[config.mk]
export PLATFORM = asap7
export DESIGN_NAME = segdisplay_scan_n
export DESIGN_NICKNAME = d
export VERILOG_FILES = /design/src/rtl/segdisplay_scan_n.sv
export SDC_FILE = /design/constraint.sdc
export NUM_CORES = 1
export LEC_CHECK = 0
export BUFFER_PORTS_ARGS = -buffer_cell BUFx3_ASAP7_75t_R
export CORE_AREA = 2 2 8.7 8.9
export CORNER = BC
export DETAILED_ROUTE_END_ITERATION = 7
export DIE_AREA = 0 0 10.7 10.9
export PLACE_DENSITY = 0.89
export SLEW_MARGIN = 20
export SYNTH_ARGS = -nofsm -noshare
export SYNTH_HDL_FRONTEND = slang
export SYNTH_SLANG_ARGS = --single-unit
[constraint.sdc]
# times in ps, capacitances in fF
create_clock -name segclk -period 770 [get_ports segclk]
set_input_delay 154 -clock segclk [delete_from_list [all_inputs] [get_ports segclk]]
set_output_delay 154 -clock segclk [all_outputs]
set_load 1 [all_outputs]
[src/rtl/segdisplay_scan_n.sv]
// Multiplexed 7-segment driver for NUM_DIGITS common-anode digits.
// Built-in prescaler, anti-ghosting guard interval, hex decode, per-digit
// decimal point and blanking. Optional digit blinking is compiled in when
// the macro SEG_BLINK_EN is defined (adds the blink_in port).
// All pins are registered from the next-state counter/index so that
// an/seg/dp always agree with cnt/scan_idx.
module segdisplay_scan_n #(
   parameter int unsigned NUM_DIGITS   = 4,
   parameter int unsigned SCAN_DIV     = 1024,
   parameter int unsigned GUARD_CYCLES = 16,
   parameter int unsigned BLINK_FRAMES = 64,
   localparam int unsigned IDX_W = (NUM_DIGITS > 1) ? $clog2(NUM_DIGITS) : 1
) (
   input  logic                    segclk,
   input  logic                    clr,
   input  logic [4*NUM_DIGITS-1:0] digits_in,
   input  logic [NUM_DIGITS-1:0]   dp_in,
   input  logic [NUM_DIGITS-1:0]   blank_in,
`ifdef SEG_BLINK_EN
   input  logic [NUM_DIGITS-1:0]   blink_in,
`endif
   output logic [6:0]              seg,
   output logic                    dp,
   output logic [NUM_DIGITS-1:0]   an,
   output logic [IDX_W-1:0]        scan_idx
);

   localparam int unsigned CNT_W = (SCAN_DIV > 1) ? $clog2(SCAN_DIV) : 1;
   localparam logic [CNT_W-1:0] CNT_LAST = CNT_W'(SCAN_DIV - 1);
   localparam logic [CNT_W-1:0] GUARD    = CNT_W'(GUARD_CYCLES);
   localparam logic [IDX_W-1:0] IDX_LAST = IDX_W'(NUM_DIGITS - 1);

   // Elaboration-time parameter sanity checks
   if (NUM_DIGITS < 2 || NUM_DIGITS > 16) begin : g_bad_digits
      $error("NUM_DIGITS must be in 2..16");
   end
   if (SCAN_DIV < 2 || GUARD_CYCLES >= SCAN_DIV) begin : g_bad_div
      $error("SCAN_DIV must be >= 2 and GUARD_CYCLES < SCAN_DIV");
   end
   if (BLINK_FRAMES < 1) begin : g_bad_blink
      $error("BLINK_FRAMES must be >= 1");
   end

   logic [CNT_W-1:0]      cnt, cnt_next;
   logic [IDX_W-1:0]      idx_next;
   logic                  slot_wrap;
   logic                  in_guard;
   logic                  hide;
   logic [3:0]            nibble;
   logic [NUM_DIGITS-1:0] an_next;
   logic [6:0]            seg_next;
   logic                  dp_next;

   // Active-high segment pattern {g,f,e,d,c,b,a} for every nibble value
   function automatic logic [6:0] hex_pattern(input logic [3:0] v);
      logic [6:0] p;
      case (v)
         4'h0: p = 7'h3F;  4'h1: p = 7'h06;  4'h2: p = 7'h5B;  4'h3: p = 7'h4F;
         4'h4: p = 7'h66;  4'h5: p = 7'h6D;  4'h6: p = 7'h7D;  4'h7: p = 7'h07;
         4'h8: p = 7'h7F;  4'h9: p = 7'h6F;  4'hA: p = 7'h77;  4'hB: p = 7'h7C;
         4'hC: p = 7'h39;  4'hD: p = 7'h5E;  4'hE: p = 7'h79;  default: p = 7'h71;
      endcase
      return p;
   endfunction

   // Prescaler and digit index next-state; index wraps at NUM_DIGITS-1
   always_comb begin
      slot_wrap = (cnt == CNT_LAST);
      cnt_next  = slot_wrap ? '0 : cnt + 1'b1;
      idx_next  = scan_idx;
      if (slot_wrap) begin
         idx_next = (scan_idx == IDX_LAST) ? '0 : scan_idx + 1'b1;
      end
   end

   // Guard interval: all anodes off during the first GUARD_CYCLES of a slot
   if (GUARD_CYCLES == 0) begin : g_no_guard
      always_comb in_guard = 1'b0;
   end else begin : g_guard
      always_comb in_guard = (cnt_next < GUARD);
   end

`ifdef SEG_BLINK_EN
   localparam int unsigned FR_W = (BLINK_FRAMES > 1) ? $clog2(BLINK_FRAMES) : 1;
   localparam logic [FR_W-1:0] FR_LAST = FR_W'(BLINK_FRAMES - 1);

   logic [FR_W-1:0] frame, frame_next;
   logic            phase, phase_next;

   // Frame counter advances on each full scan; phase flips when it wraps
   always_comb begin
      frame_next = frame;
      phase_next = phase;
      if (slot_wrap && scan_idx == IDX_LAST) begin
         if (frame == FR_LAST) begin
            frame_next = '0;
            phase_next = ~phase;
         end else begin
            frame_next = frame + 1'b1;
         end
      end
   end

   // Blink state register
   always_ff @(posedge segclk or negedge clr) begin
      if (!clr) begin
         frame <= '0;
         phase <= 1'b0;
      end else begin
         frame <= frame_next;
         phase <= phase_next;
      end
   end

   // Blanking uses next-state phase so it stays coherent with scan_idx
   always_comb hide = blank_in[idx_next] | (phase_next & blink_in[idx_next]);
`else
   // Per-digit blanking of the digit about to be selected
   always_comb hide = blank_in[idx_next];
`endif

   // Pin values for the digit selected after this edge
   always_comb begin
      nibble  = digits_in[{idx_next, 2'b00} +: 4];
      an_next = '1;
      if (!in_guard) begin
         an_next[idx_next] = 1'b0;
      end
      seg_next = hide ? '1 : ~hex_pattern(nibble);
      dp_next  = hide | ~dp_in[idx_next];
   end

   // Scan state and registered display pins
   always_ff @(posedge segclk or negedge clr) begin
      if (!clr) begin
         cnt      <= '0;
         scan_idx <= '0;
         an       <= '1;
         seg      <= '1;
         dp       <= 1'b1;
      end else begin
         cnt      <= cnt_next;
         scan_idx <= idx_next;
         an       <= an_next;
         seg      <= seg_next;
         dp       <= dp_next;
      end
   end

endmodule

==> Flow_metrics.wiki, run 1 <==
{| class="wikitable"
! Metric !! Value
|-
| Netlist Area Pre-Place || 23.87 um2
|-
| I/O pin count || 40
|-
| Yosys warnings || 1
|-
| Clock root cell || BUFx2_ASAP7_75t_R
|-
| Buffers from clock root to sink, at most || 2
|-
| Count of buffers from port buffering || 39
|-
| Critical path fanouts, max || 21
|-
| Final GP Congestion || 0.4939
|-
| Worst relative slew slack || 64.39%
|-
| Post-route total power || 0.07796 mW
|-
| Global-route wire length before repair || 676 um
|-
| Die Ht || 10.90 um
|-
| Post-route setup TNS || 0 ps
|-
| Global-route layer with the greatest usage || M2
|-
| Total power density per cell area || 2696 mW/mm2
|-
| M3 layer usage reported by global route || 7.152%
|-
| Routed wire length per instance || 1.592 um
|-
| Final Hold Violating Endpoints || 0
|-
| Data required time of the worst path || 795 ps
|-
| Synth-to-layout area growth || 21.14%
|-
| Share of layout cells above drive strength 1 || 42.52%
|-
| Worst r2r src || cnt[0]$_DFF_PN0_
|-
| Worst endpoint data arrival time || 419 ps
|-
| Startpoint of the most critical hold path || cnt[0]$_DFF_PN0_
|-
| Core region area || 43.04 um2
|-
| Final Slew Violations || 0
|-
| Fillers || 227
|-
| Final WL || 417 um
|-
| Flip-flop and latch count after synthesis || 24
|-
| Async S/R FF share, synth || 100.0%
|-
| M3 wire len || 183 um
|-
| FF-to-FF path depth || 9
|-
| Vias in the first global route || 1388
|-
| Clock transition at the register clock pins on the worst setup and hold paths after CTS || 28 ps
|-
| Min-Delay Path Class || flop to flop
|-
| GR Overflow Total || 0
|-
| Maximum clock skew at final layout || 2.781 ps
|-
| Initial DRC count || 32
|-
| Fraction of power consumed by combinational cells || 22.6%
|-
| Proportion of total power due to net switching || 28.46%
|-
| Gate Count Post-Synth || 156
|-
| Standby leakage power || 15.23 nW
|-
| Area share of and/or/nand/nor cells after synthesis || 23.27%
|-
| Maximum number of pins on one net before global-route repair || 25
|-
| Complex-gate fraction of the synthesized area || 24.07%
|-
| GRT M2 Usage || 10.74%
|-
| Number of hold buffers added after CTS || 0
|-
| Avg Vias per Cell || 5.973
|-
| TritonCTS Sinks || 24
|-
| Destination of the worst register-to-register timing path || seg[3]$_DFF_PN1_
|-
| # H-tree levels || 1
|-
| Synth top area share || 38.12%
|-
| Primary FF master, synth || DFFASRHQNx1_ASAP7_75t_R
|-
| Placed wire-length estimate || 348.7 um
|-
| Number of buffers created by CTS || 3
|-
| Kind of critical path || flop to flop
|-
| Highest clock rate || 2537 MHz
|-
| Number of antenna-violating nets in the routed design || 0
|-
| Post-CTS Resized || 0
|-
| Postcts setup bufs || 0
|-
| Post-synthesis cell type with the largest combined area || DFFASRHQNx1_ASAP7_75t_R
|-
| Destination of the worst hold path || cnt[0]$_DFF_PN0_
|-
| Flop2flop setup slack || 376 ps
|-
| Critical path capture point type || flop
|-
| Average size of a mapped cell || 0.1530 um2
|-
| Combined area of the multi-input logic cells || 12.55 um2
|-
| Post-synthesis share of cell area spent on xor and xnor gates || 4.704%
|-
| TritonCTS clock tree || done
|-
| Slew of the pin with the lowest slew margin || 114.0 ps
|-
| Overall die width || 10.70 um
|-
| Wl on M2 || 158 um
|-
| Skew-Pair Late Insertion Delay || 35 ps
|-
| Shortest clock period the worst path allows after layout || 394.2 ps
|-
| Main combinational cell family by area after synthesis || compound AO/OA/AOI/OAI gates
|-
| Routed vias || 1565
|-
| RSZ-0062 raised after global routing || false
|-
| DR DRC count || 0
|-
| Sequential fraction of the synthesis area || 38.12%
|-
| Share of the clock period used by the worst path || 51.20%
|-
| Part of the total power dissipated in the clock network || 31.9%
|-
| Largest vdd supply drop || 0.7824 mV
|-
| Post-place instance area || 28.52 um2
|-
| Cell area after layout || 28.91 um2
|-
| Number of different library cells in the post-synthesis netlist || 39
|-
| Standard-cell rows || 24
|-
| Antenna diode count || 0
|-
| Footprint of the flip-flops and latches || 9.098 um2
|-
| Routed length on M4 || 60 um
|-
| Largest cells by area after synthesis || DFFASRHQNx1_ASAP7_75t_R, AND2x2_ASAP7_75t_R, XOR2x2_ASAP7_75t_R
|-
| Final setup violating endpoints || 0
|-
| Global routing usage summed across all routing layers || 4.386%
|-
| Initial cell density of the core || 55.45%
|-
| GR M4 Demand/Resource || 2.005%
|-
| Leading cell type by number of instances after synthesis || DFFASRHQNx1_ASAP7_75t_R
|-
| Post-synth top cells || DFFASRHQNx1_ASAP7_75t_R, INVx1_ASAP7_75t_R, AND2x2_ASAP7_75t_R
|-
| Sequential Power Share || 45.5%
|-
| Max-cap viol count || 0
|-
| Critical path startpoint category || flop
|-
| Design internal power || 0.05576 mW
|-
| Die outline area || 116.6 um2
|-
| Status || complete, no violations
|-
| Switching pwr || 0.02218 mW
|-
| Cell depth of the worst hold path || 0
|-
| First drt pass iteration count || 3
|-
| Number of nets in the final layout || 241
|-
| Adder-Cell Fraction of Synth Area || 0.5498%
|}
## power groups by stage
stage	clock (mW)	sequential [mW]	combinational [mW]
after detailed placement	0	0.0365	0.0177
after global placement	0	0.0365	0.0176
after floorplan	0	0.0365	0.0105
after CTS	0.0251	0.0355	0.0177
after global routing	0.0262	0.0355	0.0185
final	0.0249	0.0355	0.0176
## registers in the layout, indices dropped and copies added (netlist names)
register and count:
seg 7, an 4, cnt 10, scan_idx 2, dp 1
## cell families (layout without fill, tap and decap cells)
group | after synthesis | in the layout
compound gates | 38 | 38
flops | 24 | 24
buf+inv | 30 | 65
xor+xnor | 7 | 7
other cells | 1 | 24
fa+ha+maj | 1 | 1
simple gates | 55 | 55
## how the worst max path moves through the flow
stage	startpoint	end	slack [ps]	depth (start not counted)
floorplan	cnt[0]$_DFF_PN0_	seg[6]$_DFF_PN1_	475	11
global placement	cnt[0]$_DFF_PN0_	seg[3]$_DFF_PN1_	387	9
detailed placement	cnt[0]$_DFF_PN0_	seg[3]$_DFF_PN1_	380	9
CTS	cnt[0]$_DFF_PN0_	seg[3]$_DFF_PN1_	376	9
global route	cnt[0]$_DFF_PN0_	seg[0]$_DFF_PN1_	361	9
finish	cnt[0]$_DFF_PN0_	seg[3]$_DFF_PN1_	376	9
## cell type report
cell class,count,share of cell area [%]
multi-input cells,101,43.42
well taps,48,4.841
flip-flops and latches,24,31.47
repair buffers,39,11.80
tie cells,24,3.631
inverters,22,3.480
clock buffers,4,1.362
## critical path, cell delays in order, from the launching register on
cell	delay [ps]
DFFASRHQNx1_ASAP7_75t_R	58
OR5x1_ASAP7_75t_R	58
OA31x2_ASAP7_75t_R	30
AO21x1_ASAP7_75t_R	58
INVx1_ASAP7_75t_R	55
AND2x2_ASAP7_75t_R	26
OA31x2_ASAP7_75t_R	38
AND2x2_ASAP7_75t_R	23
OA211x2_ASAP7_75t_R	20
OR3x2_ASAP7_75t_R	13
## per-stage QoR
stage                     std cells  util, %  hold slack, ps  setup WS [ps]
final                           262    67.17           43.12          375.8
after CTS                       262    67.17           42.86          376.1
after floorplan                 179        -           42.73          474.5
after detailed placement        258    66.26           45.79          380.3
after global routing            262    67.17           44.62          361.1
after global placement          258    66.26           44.34          387.1
## placed cells by master, fill, tap and decap left out, types with 5 or more instances in the layout
cell                     instances
AO21x1_ASAP7_75t_R               6
BUFx3_ASAP7_75t_R               39
OR3x1_ASAP7_75t_R                9
TIEHIx1_ASAP7_75t_R             24
NAND2x1_ASAP7_75t_R              9
NOR2x1_ASAP7_75t_R               5
DFFASRHQNx1_ASAP7_75t_R         24
AOI211x1_ASAP7_75t_R             5
INVx1_ASAP7_75t_R               21
XOR2x2_ASAP7_75t_R               6
AO221x1_ASAP7_75t_R              6
AND2x2_ASAP7_75t_R              14
## layer usage
layer  part of all wire, %  vias to the layer above
M2                      38                      806
M6                       0                        0
M7                       0                        -
M5                     3.4                        0
M1                       -                      626
M3                      44                      120
M4                      14                       13
Power figures use the tool's default switching activity.
==> inputs of run 2 (changes only) <==
--- a/config.mk
+++ b/config.mk
@@ -6,11 +6,11 @@
 export NUM_CORES = 1
 export LEC_CHECK = 0
 export BUFFER_PORTS_ARGS = -buffer_cell BUFx3_ASAP7_75t_R
-export CORE_AREA = 2 2 8.7 8.9
+export CORE_AREA = 2 2 9.1 9.3
 export CORNER = BC
 export DETAILED_ROUTE_END_ITERATION = 7
-export DIE_AREA = 0 0 10.7 10.9
-export PLACE_DENSITY = 0.89
+export DIE_AREA = 0 0 11.1 11.3
+export PLACE_DENSITY = 0.84
 export SLEW_MARGIN = 20
 export SYNTH_ARGS = -nofsm -noshare
 export SYNTH_HDL_FRONTEND = slang
==> constraint.sdc (replaced) <==
# times in ps, capacitances in fF
create_clock -name segclk -period 330 [get_ports segclk]
set_input_delay 66 -clock segclk [delete_from_list [all_inputs] [get_ports segclk]]
set_output_delay 66 -clock segclk [all_outputs]
set_load 1 [all_outputs]
==> run 2 against run 1 <==
Against the previous run:
- maximum frequency increased by 24%
- total power up 130%
- register-to-register slack got worse by 360 ps
- worst setup slack got worse by 360 ps
- largest cell class unchanged
==> Flow_metrics.wiki, run 2 (same netlist as run 1, synthesis figures left out) <==
{| class="wikitable"
! Metric !! Value
|-
| Status || complete, no violations
|-
| Global routing usage summed across all routing layers || 4.319% (-0.067 points)
|-
| Share of layout cells above drive strength 1 || 44.09% (+1.6 points)
|-
| Core region area || 49.28 um2 (+14%)
|-
| Max-cap viol count || 0 (unchanged)
|-
| Vias in the first global route || 1466 (+5.6%)
|-
| I/O pin count || 40 (unchanged)
|-
| Buffers from clock root to sink, at most || 2 (unchanged)
|-
| Final Hold Violating Endpoints || 0 (unchanged)
|-
| DR DRC count || 0 (unchanged)
|-
| Min-Delay Path Class || input pin to async pin
|-
| Largest vdd supply drop || 1.762 mV (+130%)
|-
| Avg Vias per Cell || 5.868 (-1.8%)
|-
| Number of antenna-violating nets in the routed design || 0 (unchanged)
|-
| Number of buffers created by CTS || 3 (unchanged)
|-
| Global-route wire length before repair || 717 um (+6.1%)
|-
| Die outline area || 125.4 um2 (+7.5%)
|-
| Final GP Congestion || 0.4919 (-0.40%)
|-
| Largest registers ranked by flip-flop count || cnt x10, seg x7, an x4
|-
| Die Ht || 11.30 um (+3.7%)
|-
| Placed wire-length estimate || 364.9 um (+4.6%)
|-
| Number of nets in the final layout || 247 (+2.5%)
|-
| Worst endpoint data arrival time || 352 ps (-67 ps)
|-
| Most frequent cells in the layout || BUFx3_ASAP7_75t_R, DFFASRHQNx1_ASAP7_75t_R, TIEHIx1_ASAP7_75t_R, INVx1_ASAP7_75t_R, AND2x2_ASAP7_75t_R
|-
| Initial DRC count || 24 (-25%)
|-
| Routed wire length per instance || 1.585 um (-0.44%)
|-
| Final setup violating endpoints || 0 (unchanged)
|-
| Post-CTS Resized || 0 (unchanged)
|-
| Skew-Pair Late Insertion Delay || 36 ps (about the same)
|-
| Data required time of the worst path || 365 ps (-430 ps)
|-
| Overall die width || 11.10 um (+3.7%)
|-
| Post-route setup TNS || 0 ps (unchanged)
|-
| Maximum number of pins on one net before global-route repair || 25 (unchanged)
|-
| Largest Register || cnt
|-
| Critical path fanouts, max || 13 (-38%)
|-
| Number of flip-flops in the largest register || 10 (unchanged)
|-
| Clock transition at the register clock pins on the worst setup and hold paths after CTS || 29 ps (about the same)
|-
| Post-route total power || 0.1828 mW (+130%)
|-
| Final WL || 431 um (+3.4%)
|-
| GR Overflow Total || 0 (unchanged)
|-
| Shortest clock period the worst path allows after layout || 317.6 ps (-76.64 ps)
|-
| FF-to-FF path depth || 9 (unchanged)
|-
| Standard-cell rows || 26 (+8.3%)
|-
| Share of the clock period used by the worst path || 96.24% (+45 points)
|-
| Kind of critical path || flop to flop
|-
| Cell area after layout || 29.55 um2 (+2.2%)
|-
| Routed vias || 1596 (+2.0%)
|-
| CP Cell Sequence || OR5x1, OA31x2, AO21x1, BUFx3, AO221x1, OA31x2, AND2x2, OA211x2, OR3x2
|-
| Total power density per cell area || 6185 mW/mm2 (+130%)
|-
| Maximum clock skew at final layout || 3.216 ps (+0.4357 ps)
|-
| Post-place instance area || 29.16 um2 (+2.2%)
|-
| Largest stage delay, worst path || 56 ps (-2 ps)
|-
| Number of hold buffers added after CTS || 0 (unchanged)
|-
| Antenna diode count || 0 (unchanged)
|-
| Slew of the pin with the lowest slew margin || 61.44 ps (-52.53 ps)
|-
| Count of buffers from port buffering || 39 (unchanged)
|-
| Setup ws final || 12.41 ps (-363.4 ps)
|-
| Final Slew Violations || 0 (unchanged)
|-
| Cell occurring most often along the worst timing path || OA31x2_ASAP7_75t_R
|-
| RSZ-0062 raised after global routing || false
|-
| Fillers || 254 (+12%)
|-
| WP buf/inv || 1 (unchanged)
|-
| Worst r2r src || cnt[2]$_DFF_PN0_
|-
| Critical path capture point type || flop
|-
| Library cell contributing the largest single delay on the critical path || OR5x1_ASAP7_75t_R
|-
| TritonCTS Sinks || 24 (unchanged)
|-
| Destination of the worst register-to-register timing path || seg[3]$_DFF_PN1_
|-
| Worst relative slew slack || 80.80% (+16 points)
|-
| Top cell family by delay on the critical path || compound AO/OA/AOI/OAI gates
|-
| Initial cell density of the core || 48.43% (-7.0 points)
|-
| Clock root cell || BUFx2_ASAP7_75t_R
|-
| TritonCTS clock tree || done
|-
| Critical path startpoint category || flop
|-
| Most common cell after layout, fill and taps aside || BUFx3_ASAP7_75t_R
|-
| First drt pass iteration count || 2 (-1)
|-
| Flop2flop setup slack || 12 ps (-363 ps)
|-
| # H-tree levels || 1 (unchanged)
|-
| Pre-CTS setup slack || 18.35 ps (-361.9 ps)
|-
| Standby leakage power || 16.06 nW (+5.5%)
|-
| Synth-to-layout area growth || 23.83%
|-
| Postcts setup bufs || 0 (unchanged)
|-
| Highest clock rate || 3149 MHz (+24%)
|}
==> run 2: cell types whose count changed in the layout (fill, tap and decap cells not counted), sizes merged <==
| cell | before | now |
|---|---|---|
| BUF | 43 | 49 |
==> run 2: power by group <==
part	total [mW]	leakage, nW	internal (mW)	switching [mW]
Combinational	0.0412	13.0	0.0221	0.0191
Sequential	0.0827	2.78	0.0820	0.000746
Clock	0.0588	0.283	0.0261	0.0327
==> run 2: worst max path at each step <==
stage,start,endpoint,cells after the start
floorplan,cnt[0]$_DFF_PN0_,seg[6]$_DFF_PN1_,11
CTS,cnt[2]$_DFF_PN0_,seg[3]$_DFF_PN1_,9
finish,cnt[2]$_DFF_PN0_,seg[3]$_DFF_PN1_,9
detailed placement,cnt[2]$_DFF_PN0_,seg[3]$_DFF_PN1_,9
global placement,cnt[2]$_DFF_PN0_,seg[3]$_DFF_PN1_,9
global route,cnt[2]$_DFF_PN0_,seg[3]$_DFF_PN1_,9
==> run 2: metal layers <==
| metal | vias up | track usage, % | routed length (um) |
|---|---|---|---|
| M7 | - | 0 | 0 |
| M6 | 0 | 0 | 0 |
| M5 | 0 | 1.175 | 12 |
| M4 | 12 | 2.149 | 58 |
| M3 | 101 | 7.658 | 183 |
| M2 | 845 | 10.15 | 177 |
| M1 | 638 | - | - |
==> run 2: final cells by class <==
cell class,instances,area [um2],area share [%]
Clock buffer,4,0.3937,1.332
Inverter,22,1.006,3.404
Multi-Input combinational cell,101,12.55,42.48
Sequential cell,24,9.098,30.78
Tap cell,52,1.516,5.131
Tie cell,24,1.050,3.552
Timing Repair Buffer,45,3.937,13.32
==> run 2: per-stage QoR <==
step           instances  hold slack [ps]  util [%]
3_3_place_gp         268            46.29     59.17
6_report             272            31.75     59.97
2_1_floorplan        179            40.21         -
3_5_place_dp         268            47.12     59.17
4_1_cts              272            32.26     59.97
5_1_grt              272            30.49     59.97
==> inputs of run 3 (changes only) <==
--- a/config.mk
+++ b/config.mk
@@ -5,7 +5,7 @@
 export SDC_FILE = /design/constraint.sdc
 export NUM_CORES = 1
 export LEC_CHECK = 0
-export BUFFER_PORTS_ARGS = -buffer_cell BUFx3_ASAP7_75t_R
+export BUFFER_PORTS_ARGS = -buffer_cell BUFx2_ASAP7_75t_R
 export CORE_AREA = 2 2 9.1 9.3
 export CORNER = BC
 export DETAILED_ROUTE_END_ITERATION = 7
==> run 3 against run 2 <==
Against the previous run:
- hold slack improved by 9.7 ps
- final area decreased by 2.5%
- count of clock-buffer cells in the layout decreased by 1
- sequential cell count unchanged
- maximum frequency decreased by 0.68%
- largest cell class unchanged
- non-clock buffer count unchanged
- clock power decreased by 28%
- sequential power about the same
- global-route usage decreased by 0.096 points
==> Flow_metrics.wiki, run 3 (same netlist as run 1, synthesis figures left out) <==
{| class="wikitable"
! Metric !! Value
|-
| Cell occurring most often along the worst timing path || OA31x2_ASAP7_75t_R
|-
| Maximum clock skew at final layout || 2.870 ps (-0.3463 ps)
|-
| Total power density per cell area || 5647 mW/mm2 (-8.7%)
|-
| Number of nets in the final layout || 247 (unchanged)
|-
| Final GP Congestion || 0.5089 (+3.5%)
|-
| Antenna diode count || 0 (unchanged)
|-
| Worst r2r src || cnt[2]$_DFF_PN0_
|-
| Worst relative slew slack || 72.32% (-8.5 points)
|-
| Largest stage delay, worst path || 56 ps (about the same)
|-
| RSZ-0062 raised after global routing || false
|-
| Core region area || 49.28 um2 (unchanged)
|-
| Die outline area || 125.4 um2 (unchanged)
|-
| Critical path fanouts, max || 13 (unchanged)
|-
| Utilization after layout || 58.46% (-1.5 points)
|-
| Shortest clock period the worst path allows after layout || 319.8 ps (+2.164 ps)
|-
| Vias in the first global route || 1422 (-3.0%)
|-
| TritonCTS Sinks || 24 (unchanged)
|-
| Kind of critical path || flop to flop
|-
| Flop2flop setup slack || 10 ps (-2 ps)
|-
| Top cell family by delay on the critical path || compound AO/OA/AOI/OAI gates
|-
| Global routing usage summed across all routing layers || 4.223% (-0.096 points)
|-
| Share of layout cells above drive strength 1 || 43.84% (-0.26 points)
|-
| Fillers || 258 (+1.6%)
|-
| Worst Hold Slack || 41.46 ps (+9.713 ps)
|-
| Most frequent cells in the layout || BUFx2_ASAP7_75t_R, DFFASRHQNx1_ASAP7_75t_R, TIEHIx1_ASAP7_75t_R, INVx1_ASAP7_75t_R, AND2x2_ASAP7_75t_R
|-
| Most common cell after layout, fill and taps aside || BUFx2_ASAP7_75t_R
|-
| GR Overflow Total || 0 (unchanged)
|-
| CP Cell Sequence || OR5x1, OA31x2, AO21x1, BUFx3, AO221x1, OA31x2, AND2x2, OA211x2, OR3x2
|-
| Avg Vias per Cell || 5.790 (-1.3%)
|-
| Highest clock rate || 3127 MHz (-0.68%)
|-
| M3 wire len || 184 um (+0.55%)
|-
| FF-to-FF path depth || 9 (unchanged)
|-
| Number of antenna-violating nets in the routed design || 0 (unchanged)
|-
| Standard-cell rows || 26 (unchanged)
|-
| Die Ht || 11.30 um (unchanged)
|-
| Final WL || 425 um (-1.4%)
|-
| Destination of the worst register-to-register timing path || seg[3]$_DFF_PN1_
|-
| Final Hold Violating Endpoints || 0 (unchanged)
|-
| Global-route wire length before repair || 694 um (-3.2%)
|-
| Routed length on M4 || 48 um (-17%)
|-
| Library cell contributing the largest single delay on the critical path || OR5x1_ASAP7_75t_R
|-
| Critical path capture point type || flop
|-
| Final Slew Violations || 0 (unchanged)
|-
| Pre-CTS setup slack || 13.86 ps (-4.494 ps)
|-
| Worst endpoint data arrival time || 354 ps (about the same)
|-
| DR DRC count || 0 (unchanged)
|-
| Largest Register || cnt
|-
| Routed vias || 1569 (-1.7%)
|-
| Setup ws final || 10.24 ps (-2.164 ps)
|-
| Buffers from clock root to sink, at most || 2 (unchanged)
|-
| Placed wire-length estimate || 359.1 um (-1.6%)
|-
| Min-Delay Path Class || input pin to async pin
|-
| Clock transition at the register clock pins on the worst setup and hold paths after CTS || 28 ps (about the same)
|-
| # H-tree levels || 1 (unchanged)
|-
| I/O pin count || 40 (unchanged)
|-
| Final setup violating endpoints || 0 (unchanged)
|-
| Number of buffers created by CTS || 3 (unchanged)
|-
| Synth-to-layout area growth || 20.71%
|-
| Initial DRC count || 22 (-8.3%)
|-
| Post-route setup TNS || 0 ps (unchanged)
|-
| Maximum number of pins on one net before global-route repair || 25 (unchanged)
|-
| Data required time of the worst path || 364 ps (about the same)
|-
| Largest vdd supply drop || 1.559 mV (-11%)
|-
| First drt pass iteration count || 2 (unchanged)
|-
| Skew-Pair Late Insertion Delay || 34 ps (about the same)
|-
| Postcts setup bufs || 0 (unchanged)
|-
| Status || complete, no violations
|-
| Share of the clock period used by the worst path || 96.90% (+0.66 points)
|-
| TritonCTS clock tree || done
|-
| Initial cell density of the core || 48.43% (unchanged)
|-
| Routed wire length per instance || 1.568 um (-1.0%)
|-
| Slew of the pin with the lowest slew margin || 88.57 ps (+27.13 ps)
|-
| Overall die width || 11.10 um (unchanged)
|-
| Wl on M2 || 179 um (+1.1%)
|-
| Number of hold buffers added after CTS || 0 (unchanged)
|-
| WP buf/inv || 1 (unchanged)
|-
| Standby leakage power || 14.89 nW (-7.3%)
|-
| Count of buffers from port buffering || 39 (unchanged)
|-
| Post-CTS Resized || 0 (unchanged)
|-
| Largest registers ranked by flip-flop count || cnt x10, seg x7, an x4
|-
| Critical path startpoint category || flop
|-
| Number of flip-flops in the largest register || 10 (unchanged)
|-
| Clock root cell || BUFx2_ASAP7_75t_R
|-
| Max-cap viol count || 0 (unchanged)
|}
run 3: changes by cell type in the layout (fill, tap and decap cells not counted), sizes merged:
cell / before / now
BUF: 49 / 48
run 3: layout make-up:
type                       count  area (um2)  share of cell area (%)
multi-input combinational    101       12.55                   43.57
sequential                    24       9.098                   31.58
timing repair buffer          45       3.368                   11.69
tap                           52       1.516                   5.263
tie                           24       1.050                   3.644
inverter                      22       1.006                   3.492
clock buffer                   3      0.2187                  0.7591
run 3: per-layer routing:
| metal | share of wire (%) | global-route usage, % |
|---|---|---|
| M7 | 0 | 0 |
| M6 | 0 | 0 |
| M5 | 3.1 | 1.276 |
| M4 | 11 | 2.149 |
| M3 | 43 | 7.434 |
| M2 | 42 | 9.830 |
run 3: report_power, final:
group          switching (mW)  internal (mW)  total (mW)
sequential           0.000730         0.0820      0.0827
clock                  0.0299         0.0125      0.0424
combinational          0.0189         0.0187      0.0376
run 3: per-stage QoR:
stage	cells	area, um2	total power, mW
after floorplan	179	24.87	0.1098
after global placement	268	28.59	0.1228
after detailed placement	268	28.59	0.1230
after CTS	271	28.81	0.1633
after global routing	271	28.81	0.1682
final	271	28.81	0.1627
run 3: worst max path at each step:
| stage | startpoint | end | slack [ps] | depth (start not counted) |
|---|---|---|---|---|
| 3_5_place_dp | cnt[2]$_DFF_PN0_ | seg[3]$_DFF_PN1_ | 14 | 9 |
| 6_report | cnt[2]$_DFF_PN0_ | seg[3]$_DFF_PN1_ | 10 | 9 |
| 3_3_place_gp | cnt[2]$_DFF_PN0_ | seg[3]$_DFF_PN1_ | 17 | 9 |
| 2_1_floorplan | cnt[0]$_DFF_PN0_ | seg[6]$_DFF_PN1_ | 35 | 11 |
| 5_1_grt | cnt[2]$_DFF_PN0_ | seg[3]$_DFF_PN1_ | 1 | 9 |
| 4_1_cts | cnt[2]$_DFF_PN0_ | seg[3]$_DFF_PN1_ | 10 | 9 |
run 3: worst reg2reg max path, delay by kind of cell (launching register included):
kind	cells	stage delay (ps)
AO/OA/AOI/OAI	5	138
buffers and inverters	1	24
flip-flops	1	52
AND/OR/NAND/NOR	3	106
